$ cat config.mk
export PLATFORM = asap7
export DESIGN_NAME = or_arb
export DESIGN_NICKNAME = d
export VERILOG_FILES = /design/src/rtl/or_arb.sv
export SDC_FILE = /design/constraint.sdc
export NUM_CORES = 1
export LEC_CHECK = 0
export ABC_AREA = 1
export BUFFER_PORTS_ARGS = -buffer_cell BUFx3_ASAP7_75t_R
export CORE_MARGIN = 1.5
export CORE_UTILIZATION = 55
export CORNER = BC
export CTS_CLUSTER_SIZE = 12
export DETAILED_ROUTE_END_ITERATION = 12
export GPL_TIMING_DRIVEN = 0
export PLACE_DENSITY = 0.77
export SLEW_MARGIN = 20
export SYNTH_ARGS = -nofsm -noshare
export SYNTH_HDL_FRONTEND = slang
export SYNTH_SLANG_ARGS = --single-unit
$ cat constraint.sdc
# times in ps, capacitances in fF
create_clock -name clk -period 230 [get_ports clk]
set_clock_uncertainty 10 [all_clocks]
set_input_delay 69 -clock clk [delete_from_list [all_inputs] [get_ports clk]]
set_output_delay 69 -clock clk [all_outputs]
set_load 2 [all_outputs]
$ cat src/rtl/or_arb.sv
// or_arb: 4-way round-robin arbiter for a shared OR datapath; OR_ARB_TIMEOUT_EN adds a grant watchdog.
module or_arb #(
  parameter int unsigned TIMEOUT = 15
) (
  input  logic       clk,
  input  logic       rst,
  input  logic [3:0] req,
  input  logic       done,
  output logic [3:0] grant,
  output logic       busy,
  output logic       tout
);
  typedef enum logic [1:0] {IDLE, GRANT, RELEASE} state_e;
  state_e     state_q;
  logic [1:0] ptr_q, owner_q, win_d;
  logic [3:0] grant_q, rot;
  logic       busy_q, tout_q, rel_d, to_d;
  // rotate so bit 0 is the requester at ptr, then map the winner back
  assign rot = 4'({req, req} >> ptr_q);
  assign win_d = ptr_q + (rot[0] ? 2'd0 : rot[1] ? 2'd1 : rot[2] ? 2'd2 : 2'd3);
  assign rel_d = done || !req[owner_q];
`ifdef OR_ARB_TIMEOUT_EN
  logic [3:0] cnt_q;
  assign to_d = cnt_q == 4'(TIMEOUT - 1);
`else
  logic unused_timeout;
  assign unused_timeout = |TIMEOUT;
  assign to_d = 1'b0;
`endif
  always_ff @(posedge clk) begin
    if (rst) begin
      state_q <= IDLE;
      ptr_q   <= 2'd0;
      owner_q <= 2'd0;
      grant_q <= 4'd0;
      busy_q  <= 1'b0;
      tout_q  <= 1'b0;
`ifdef OR_ARB_TIMEOUT_EN
      cnt_q   <= 4'd0;
`endif
    end else begin
      tout_q <= 1'b0;
      case (state_q)
        IDLE: if (|req) begin
          owner_q <= win_d;
          grant_q <= 4'b1 << win_d;
          busy_q  <= 1'b1;
          state_q <= GRANT;
`ifdef OR_ARB_TIMEOUT_EN
          cnt_q   <= 4'd0;
`endif
        end
        GRANT: if (rel_d || to_d) begin
          grant_q <= 4'd0;
          busy_q  <= 1'b0;
          ptr_q   <= owner_q + 2'd1;
          tout_q  <= !rel_d;
          state_q <= RELEASE;
        end else begin
`ifdef OR_ARB_TIMEOUT_EN
          cnt_q   <= cnt_q + 4'd1;
`endif
        end
        default: state_q <= IDLE;
      endcase
    end
  end
  assign grant = grant_q;
  assign busy  = busy_q;
  assign tout  = tout_q;
endmodule

==> results.toml, run 1 <==
[cts]
clock_sinks = 12
root_buffer = "BUFx2"
clk_latency_ps = 31
clock_path_buffers = 2
cts_setup_buffers = 0
postCtsHoldBufs = 0
clk_pin_slew_ps = 18
htreeDepth = 1
cts_made_buffers = 3
cts_tree = "done"
cts_resized = 0

[layout]
final_nets = 138
n_antenna_cell = 0
layout-drive-gt1-share_pct = 32.3
syn_to_final_growth_pct = 16.8

[synthesis]
synthTopCellsByArea = "DFFHQNx1, AOI21x1, NAND2x1"
synth_cells = 115
synth_top_area_share_pct = 25.1
yosysUniqueCellTypes = 25
synth-seq-cells = 12
yosysWarnings = 1
synth_area_leader_cell = "DFFHQNx1"
ys_seq_area_share_pct = 25.1
synth_ff_type = "DFFHQNx1"
synth_nets = 122
avgSynthCellArea_um2 = 0.121
synth_most_common_cell = "NAND2x1"
syn-cell-area_um2 = 14.0
async_reset_ff_share_pct = 0
yosys-top-cells-count = "NAND2x1, AOI21x1, INVx1"

[timing]
max_freq_mhz = 4930
worst_slew_pin_slew_ps = 39.2
setup_viol = 0
hold_viol = 0
max_slew_margin_pct = 87.8
period_minus_slack_ps = 203
setup-tns-final_ps = 0
min_period_over_period_pct = 88.2
slew_viol_final = 0
holdWs_ps = 38.9
rsz0062_at_grt = "no"

[run]
drv_cap = 0

[worst_setup_path]
endpoint_kind = "flip-flop"
criticalPathCategory = "flip-flop to flip-flop"
crit_required_ps = 243
cp.arrival_ps = 215
r2r_end = "grant[2]"
r2r_start = "ptr_q[0]"
r2r_cells = 9
startpoint_type = "flip-flop"
rrSetupSlack_ps = 27
worst-path-max-fanout = 10

[pwr]
ir_drop_v = 0.00675
p_leak_nw = 10.3
power_mw = 0.363
power_density_mw_per_mm2 = 22200

[routing]
ant_nets = 0
remaining_drc_errors = 0
wire_per_inst_um = 1.27
finalWirelength_um = 211
num_vias = 893
drt_iter0_drc = 27
vias_per_cell = 5.38
firstDrtPassIters = 2

[place]
gp_congestion = 0.484
dpl.hpwl_um = 177
io_buffer_count = 11

[floorplan]
start_util_pct = 57.2
die_w_um = 8.04
ioPinCount = 13
core-area_um2 = 24.4
die_h_um = 8.04
rows = 18
die_area_um2 = 64.6

[hold_path]
hold_depth = 1
min_path_type = "flip-flop to flip-flop"
min_from = "owner_q[0]"
holdPathEnd = "owner_q[0]"

[grt]
grt_overflow = 0
grt_max_degree = 11
track_usage_pct = 4.34
grt_pass1_vias = 871
grt_pass1_wl_um = 365

[run_status]
status = "finished, final reports clean"
how the worst max path moves through the flow:
stage              from        to  slack, ps
5_1_grt        ptr_q[0]  grant[2]         21
2_1_floorplan    req[2]  grant[0]         33
4_1_cts        ptr_q[0]  grant[2]         29
3_3_place_gp     req[2]  grant[2]          7
6_report       ptr_q[0]  grant[2]         27
3_5_place_dp     req[2]  grant[2]          7
placed cells by master (no fill, tap or decap), drive strengths merged:
cell     n
BUF     18
OR4      1
INV     21
TIELO    1
OR2      1
AND2     1
AOI211   1
AND3     1
OA21     9
OA211    1
NAND2   25
OAI21    3
DFFHQN  12
NAND3    7
XNOR2    1
XOR2     3
NOR2     7
AOI21   17
critical path, stage by stage (launching register included):
cell and delay [ps]:
DFFHQNx1 50, BUFx12f 22, NAND2x1 16, AOI21x1 14, NOR2x2 13, NAND2x1 9, AOI21x1 16, XOR2x1 21
NAND2x1 9, AOI21x1 9
power by group:
part,internal (mW),switching (mW),leakage (nW)
clock,0.0280,0.0283,0.217
combinational,0.0801,0.115,8.13
sequential,0.101,0.0104,1.93
metrics by stage:
stage / cell area (um^2) / std cells / util, % / worst slack [ps]
6_report: 16.3 / 166 / 66.8 / 27.1
5_1_grt: 16.3 / 166 / 66.8 / 21.4
4_1_cts: 16.3 / 166 / 66.8 / 28.6
3_5_place_dp: 16.0 / 162 / 65.5 / 6.60
3_3_place_gp: 16.0 / 162 / 65.5 / 7.29
2_1_floorplan: 14.0 / 115 / - / 33.3
layout make-up:
class	instances	area [um^2]
Buffer	3	0.481
Clock buffer	4	0.335
Fill cell	134	8.09
Inverter	21	1.02
Multi-Input combinational cell	78	8.92
Sequential cell	12	3.50
Tap cell	36	1.05
Tie cell	1	0.0437
Timing Repair Buffer	11	0.962
registers in the layout, indices dropped and copies added, names as in the netlist:
register,count
grant,4
owner_q,2
ptr_q,2
state_q,2
busy,1
tout,1
per-layer routing:
layer | routed length (um) | part of all wire [%] | track usage [%] | vias to the layer above
M7 | 0 | 0 | 0 | -
M6 | 0 | 0 | 0 | 0
M5 | 7 | 3.3 | 1.45 | 0
M4 | 16 | 7.6 | 2.60 | 11
M3 | 104 | 49 | 8.49 | 22
M2 | 84 | 40 | 8.72 | 473
M1 | - | - | - | 387
cells by family after synthesis:
family,count (synthesis),share of synthesized area (%)
AOI/OAI and AO/OA,31,25.4
xor gates and xnor gates,4,4.91
buffers and inverters,24,10.8
DFF,12,25.1
other,1,0.313
and+or+nand+nor,43,33.6
(Power assumes the default switching activity.)
==> run 2, diff against run 1 <==
SETUP_SLACK_MARGIN = 40.0   (was unset)
==> results.toml, run 2 (synthesis results as in run 1) <==
[layout]
layout-drive-gt1-share_pct = 41.5
largest_reg_flops = 4
utilization_pct = 70.9
nFillCells = 123
n_antenna_cell = 0
syn_to_final_growth_pct = 23.9
multiInputGateArea_um2 = 9.45
final_nets = 143
regArea_um2 = 3.51
mostFrequentLayoutCells = "INVx1, AOI21x1, BUFx3"

[timing]
worst_slew_pin_slew_ps = 38.5
max_slew_margin_pct = 88.0
min_period_over_period_pct = 86.8
rsz0062_at_grt = "yes"
max_freq_mhz = 5010
slew_viol_final = 0
setup-tns-final_ps = 0
period_minus_slack_ps = 200
hold_viol = 0
setup_viol = 0

[run_status]
status = "finished, final reports clean"

[grt]
grt_pass1_vias = 934
grt_pass1_wl_um = 396
grt_overflow = 0
track_usage_pct = 4.61
grt_max_degree = 9

[floorplan]
start_util_pct = 57.2
die_w_um = 8.04
die_area_um2 = 64.6
core-area_um2 = 24.4
rows = 18
die_h_um = 8.04
ioPinCount = 13

[place]
io_buffer_count = 11
dpl.hpwl_um = 179
gp_congestion = 0.480

[worst_setup_path]
cp.arrival_ps = 219
criticalPathCategory = "flip-flop to flip-flop"
path_delay_family = "simple AND/OR/NAND/NOR gates"
worstPathCellList = "BUFx12f, OR2x2, NAND2x2, NAND2x2, NAND2x1, AOI21x1, XOR2x1, NAND2x1, AOI21x1"
endpoint_kind = "flip-flop"
critPathSlowestCell = "DFFHQNx2"
worst-path-max-fanout = 8
slowest_delay_ps = 53
crit_required_ps = 249
startpoint_type = "flip-flop"
cp_num_buf_inv = 1

[cts]
clk_pin_slew_ps = 18
clk_latency_ps = 31
htreeDepth = 1
root_buffer = "BUFx2"
postCtsHoldBufs = 0
clock_path_buffers = 2
cts_made_buffers = 3
cts_tree = "done"
clock_sinks = 12

[routing]
drt_iter0_drc = 2
num_vias = 942
wire_per_inst_um = 1.32
remaining_drc_errors = 0
finalWirelength_um = 226
ant_nets = 0
vias_per_cell = 5.51
firstDrtPassIters = 2

[hold_path]
min_path_type = "flip-flop to flip-flop"

[run]
drv_cap = 0

[pwr]
power_density_mw_per_mm2 = 22200
p_leak_nw = 11.3
ir_drop_v = 0.00806
run 2: changes by cell type in the layout (fill, tap and decap cells not counted), sizes merged:
| cell | change |
|---|---|
| BUF | +5 |
run 2: what timing repair did:
action / 4_1_cts / 5_1_grt
setup buffers: 4 / 1
gates cloned: 0 / 0
endpoints found under the setup margin: 6 / 6
gates resized for setup: 8 / 0
pin swaps: 20 / 8
run 2: report_power, final:
group	switching (mW)	internal, mW	total, mW
Combinational	0.125	0.0928	0.217
Sequential	0.0107	0.101	0.112
Clock	0.0280	0.0280	0.0560
Total	0.163	0.222	0.385
run 2: final cells by class:
cell class / count / share of cell area [%]
Tap cell: 36 / 6.07
Clock buffer: 4 / 1.94
Inverter: 21 / 5.98
Tie cell: 1 / 0.253
Multi-Input combinational cell: 78 / 54.6
Buffer: 3 / 2.78
Timing Repair Buffer: 16 / 8.09
Sequential cell: 12 / 20.3
run 2: worst paths after layout:
kind | to | slack, ps | from | depth (start not counted)
worst min-delay path | grant[3] | 36 | grant[3] | 3
worst min register to register | grant[3] | 36 | grant[3] | 3
worst max register to register | grant[2] | 30 | ptr_q[0] | 9
worst max-delay path | grant[2] | 30 | ptr_q[0] | 9
run 2: routing by layer:
layer	vias up	wire length (um)	part of all wire, %	GRT usage (%)
M6	0	0	0	0
M7	-	0	0	0
M1	396	-	-	-
M4	10	13	5.8	1.67
M5	0	3	1.3	0.882
M2	506	90	40	10.2
M3	30	118	52	9.58
run 2: stage by stage:
step / total power [mW] / worst slack, ps / cell area [um^2] / hold slack (ps) / std cells
3_5_place_dp: 0.315 / 11.9 / 16.2 / 36.1 / 162
5_1_grt: 0.399 / 28.3 / 17.3 / 39.5 / 171
2_1_floorplan: 0.288 / 36.5 / 14.1 / 35.3 / 115
3_3_place_gp: 0.313 / 12.6 / 16.2 / 35.9 / 162
4_1_cts: 0.384 / 35.0 / 17.2 / 36.1 / 170
6_report: 0.385 / 30.3 / 17.3 / 35.6 / 171
run 2: worst min-delay path, stage by stage, from the launching register on:
cell and delay [ps]:
DFFHQNx1 36, INVx1 7, NAND2x1 8, AOI21x1 7
==> run 3, diff against run 2 <==
CTS_BUF_LIST = BUFx16f_ASAP7_75t_R   (was unset)
==> results.toml, run 3 (synthesis results as in run 1) <==
[routing]
remaining_drc_errors = 0
firstDrtPassIters = 2
num_vias = 958
drt_iter0_drc = 4
finalWirelength_um = 232
ant_nets = 0
wire_per_inst_um = 1.36
vias_per_cell = 5.60

[cts]
htreeDepth = 1
clock_path_buffers = 2
clk_latency_ps = 27
clock_sinks = 12
cts_made_buffers = 3
cts_tree = "done"
clk_pin_slew_ps = 7
root_buffer = "BUFx16f"
postCtsHoldBufs = 0

[timing]
setup_viol = 0
min_period_over_period_pct = 86.0
worst_slew_pin_slew_ps = 38.5
max_slew_margin_pct = 88.0
rsz0062_at_grt = "yes"
period_minus_slack_ps = 198
setup-tns-final_ps = 0
max_freq_mhz = 5060
setup_ws_ps = 32.2
slew_viol_final = 0
hold_viol = 0

[pwr]
ir_drop_v = 0.0136
power_density_mw_per_mm2 = 27400
power_mw = 0.492
p_leak_nw = 12.1

[grt]
grt_pass1_vias = 941
grt_pass1_wl_um = 408
grt_overflow = 0
track_usage_pct = 4.84
grt_max_degree = 9

[layout]
n_antenna_cell = 0
syn_to_final_growth_pct = 28.8
largest_reg_flops = 4
mostFrequentLayoutCells = "INVx1, AOI21x1, BUFx3"
final_nets = 143
nFillCells = 123
layout-drive-gt1-share_pct = 41.5

[worst_setup_path]
critPathSlowestCell = "DFFHQNx2"
slowest_delay_ps = 50
worst-path-max-fanout = 8
crit_required_ps = 242
cp.arrival_ps = 209
criticalPathCategory = "flip-flop to flip-flop"
path_delay_family = "simple AND/OR/NAND/NOR gates"
cp_num_buf_inv = 1
worstPathCellList = "BUFx12f, OR2x2, NAND2x2, NAND2x2, NAND2x1, AOI21x1, XOR2x1, NAND2x1, AOI21x1"
endpoint_kind = "flip-flop"
startpoint_type = "flip-flop"

[run]
drv_cap = 0

[floorplan]
ioPinCount = 13
die_h_um = 8.04
start_util_pct = 57.2
die_w_um = 8.04
die_area_um2 = 64.6
core-area_um2 = 24.4
rows = 18

[run_status]
status = "finished, final reports clean"

[place]
gp_congestion = 0.480
io_buffer_count = 11
dp_worst_setup_slack_ps = 11.9
dpl.hpwl_um = 179

[hold_path]
min_path_type = "flip-flop to flip-flop"
## run 3: cell types whose count changed in the layout (fill, tap and decap cells not counted), sizes merged
cell	change
INV	+1
BUF	-1
## run 3: repair_timing
action	in CTS	in global routing
gates resized for setup	8	0
setup endpoints to repair	6	6
endpoints found under the hold margin	0	0
pin swaps	22	9
gates cloned	0	0
setup buffers	4	1
## run 3: worst paths after layout
path	from	to	slack, ps	cells after the start
worst min register to register	grant[3]	grant[3]	36	3
worst max-delay path	ptr_q[0]	grant[2]	32	9
worst max register to register	ptr_q[0]	grant[2]	32	9
worst min-delay path	grant[3]	grant[3]	36	3
## run 3: worst register-to-register path, stage by stage (launching register included)
cell and delay [ps]:
DFFHQNx2 50, BUFx12f 21, OR2x2 23, NAND2x2 9
NAND2x2 10, NAND2x1 11, AOI21x1 14, XOR2x1 23
NAND2x1 14, AOI21x1 8
## run 3: metal layers
metal	wire length [um]	GRT usage [%]	vias up	share of wire [%]
M1	-	-	395	-
M4	14	1.86	12	6.0
M3	123	10.1	37	53
M7	0	0	-	0
M5	4	1.26	0	1.7
M2	89	10.2	514	38
M6	0	0	0	0
## run 3: final cells by class
class,count,area [um^2],area share [%]
Clock inverter,1,0.0583,0.324
Multi-Input combinational cell,78,9.45,52.5
Timing Repair Buffer,16,1.40,7.78
Tap cell,36,1.05,5.83
Tie cell,1,0.0437,0.243
Inverter,21,1.04,5.75
Buffer,3,0.481,2.67
Sequential cell,12,3.51,19.5
Clock buffer,3,0.962,5.35
## run 3: per-stage QoR
stage | area [um^2] | cells | utilization [%] | hold slack, ps
2_1_floorplan | 14.1 | 115 | - | 35.3
3_5_place_dp | 16.2 | 162 | 66.2 | 36.1
5_1_grt | 18.0 | 171 | 73.7 | 39.6
3_3_place_gp | 16.2 | 162 | 66.2 | 35.9
4_1_cts | 17.9 | 170 | 73.4 | 36.2
6_report | 18.0 | 171 | 73.7 | 35.7
## run 3: power by group
| part | total [mW] | switching, mW | leakage, nW | internal, mW |
|---|---|---|---|---|
| clock network | 0.159 | 0.0394 | 1.01 | 0.120 |
| registers | 0.113 | 0.0108 | 1.97 | 0.103 |
| logic | 0.219 | 0.125 | 9.17 | 0.0941 |
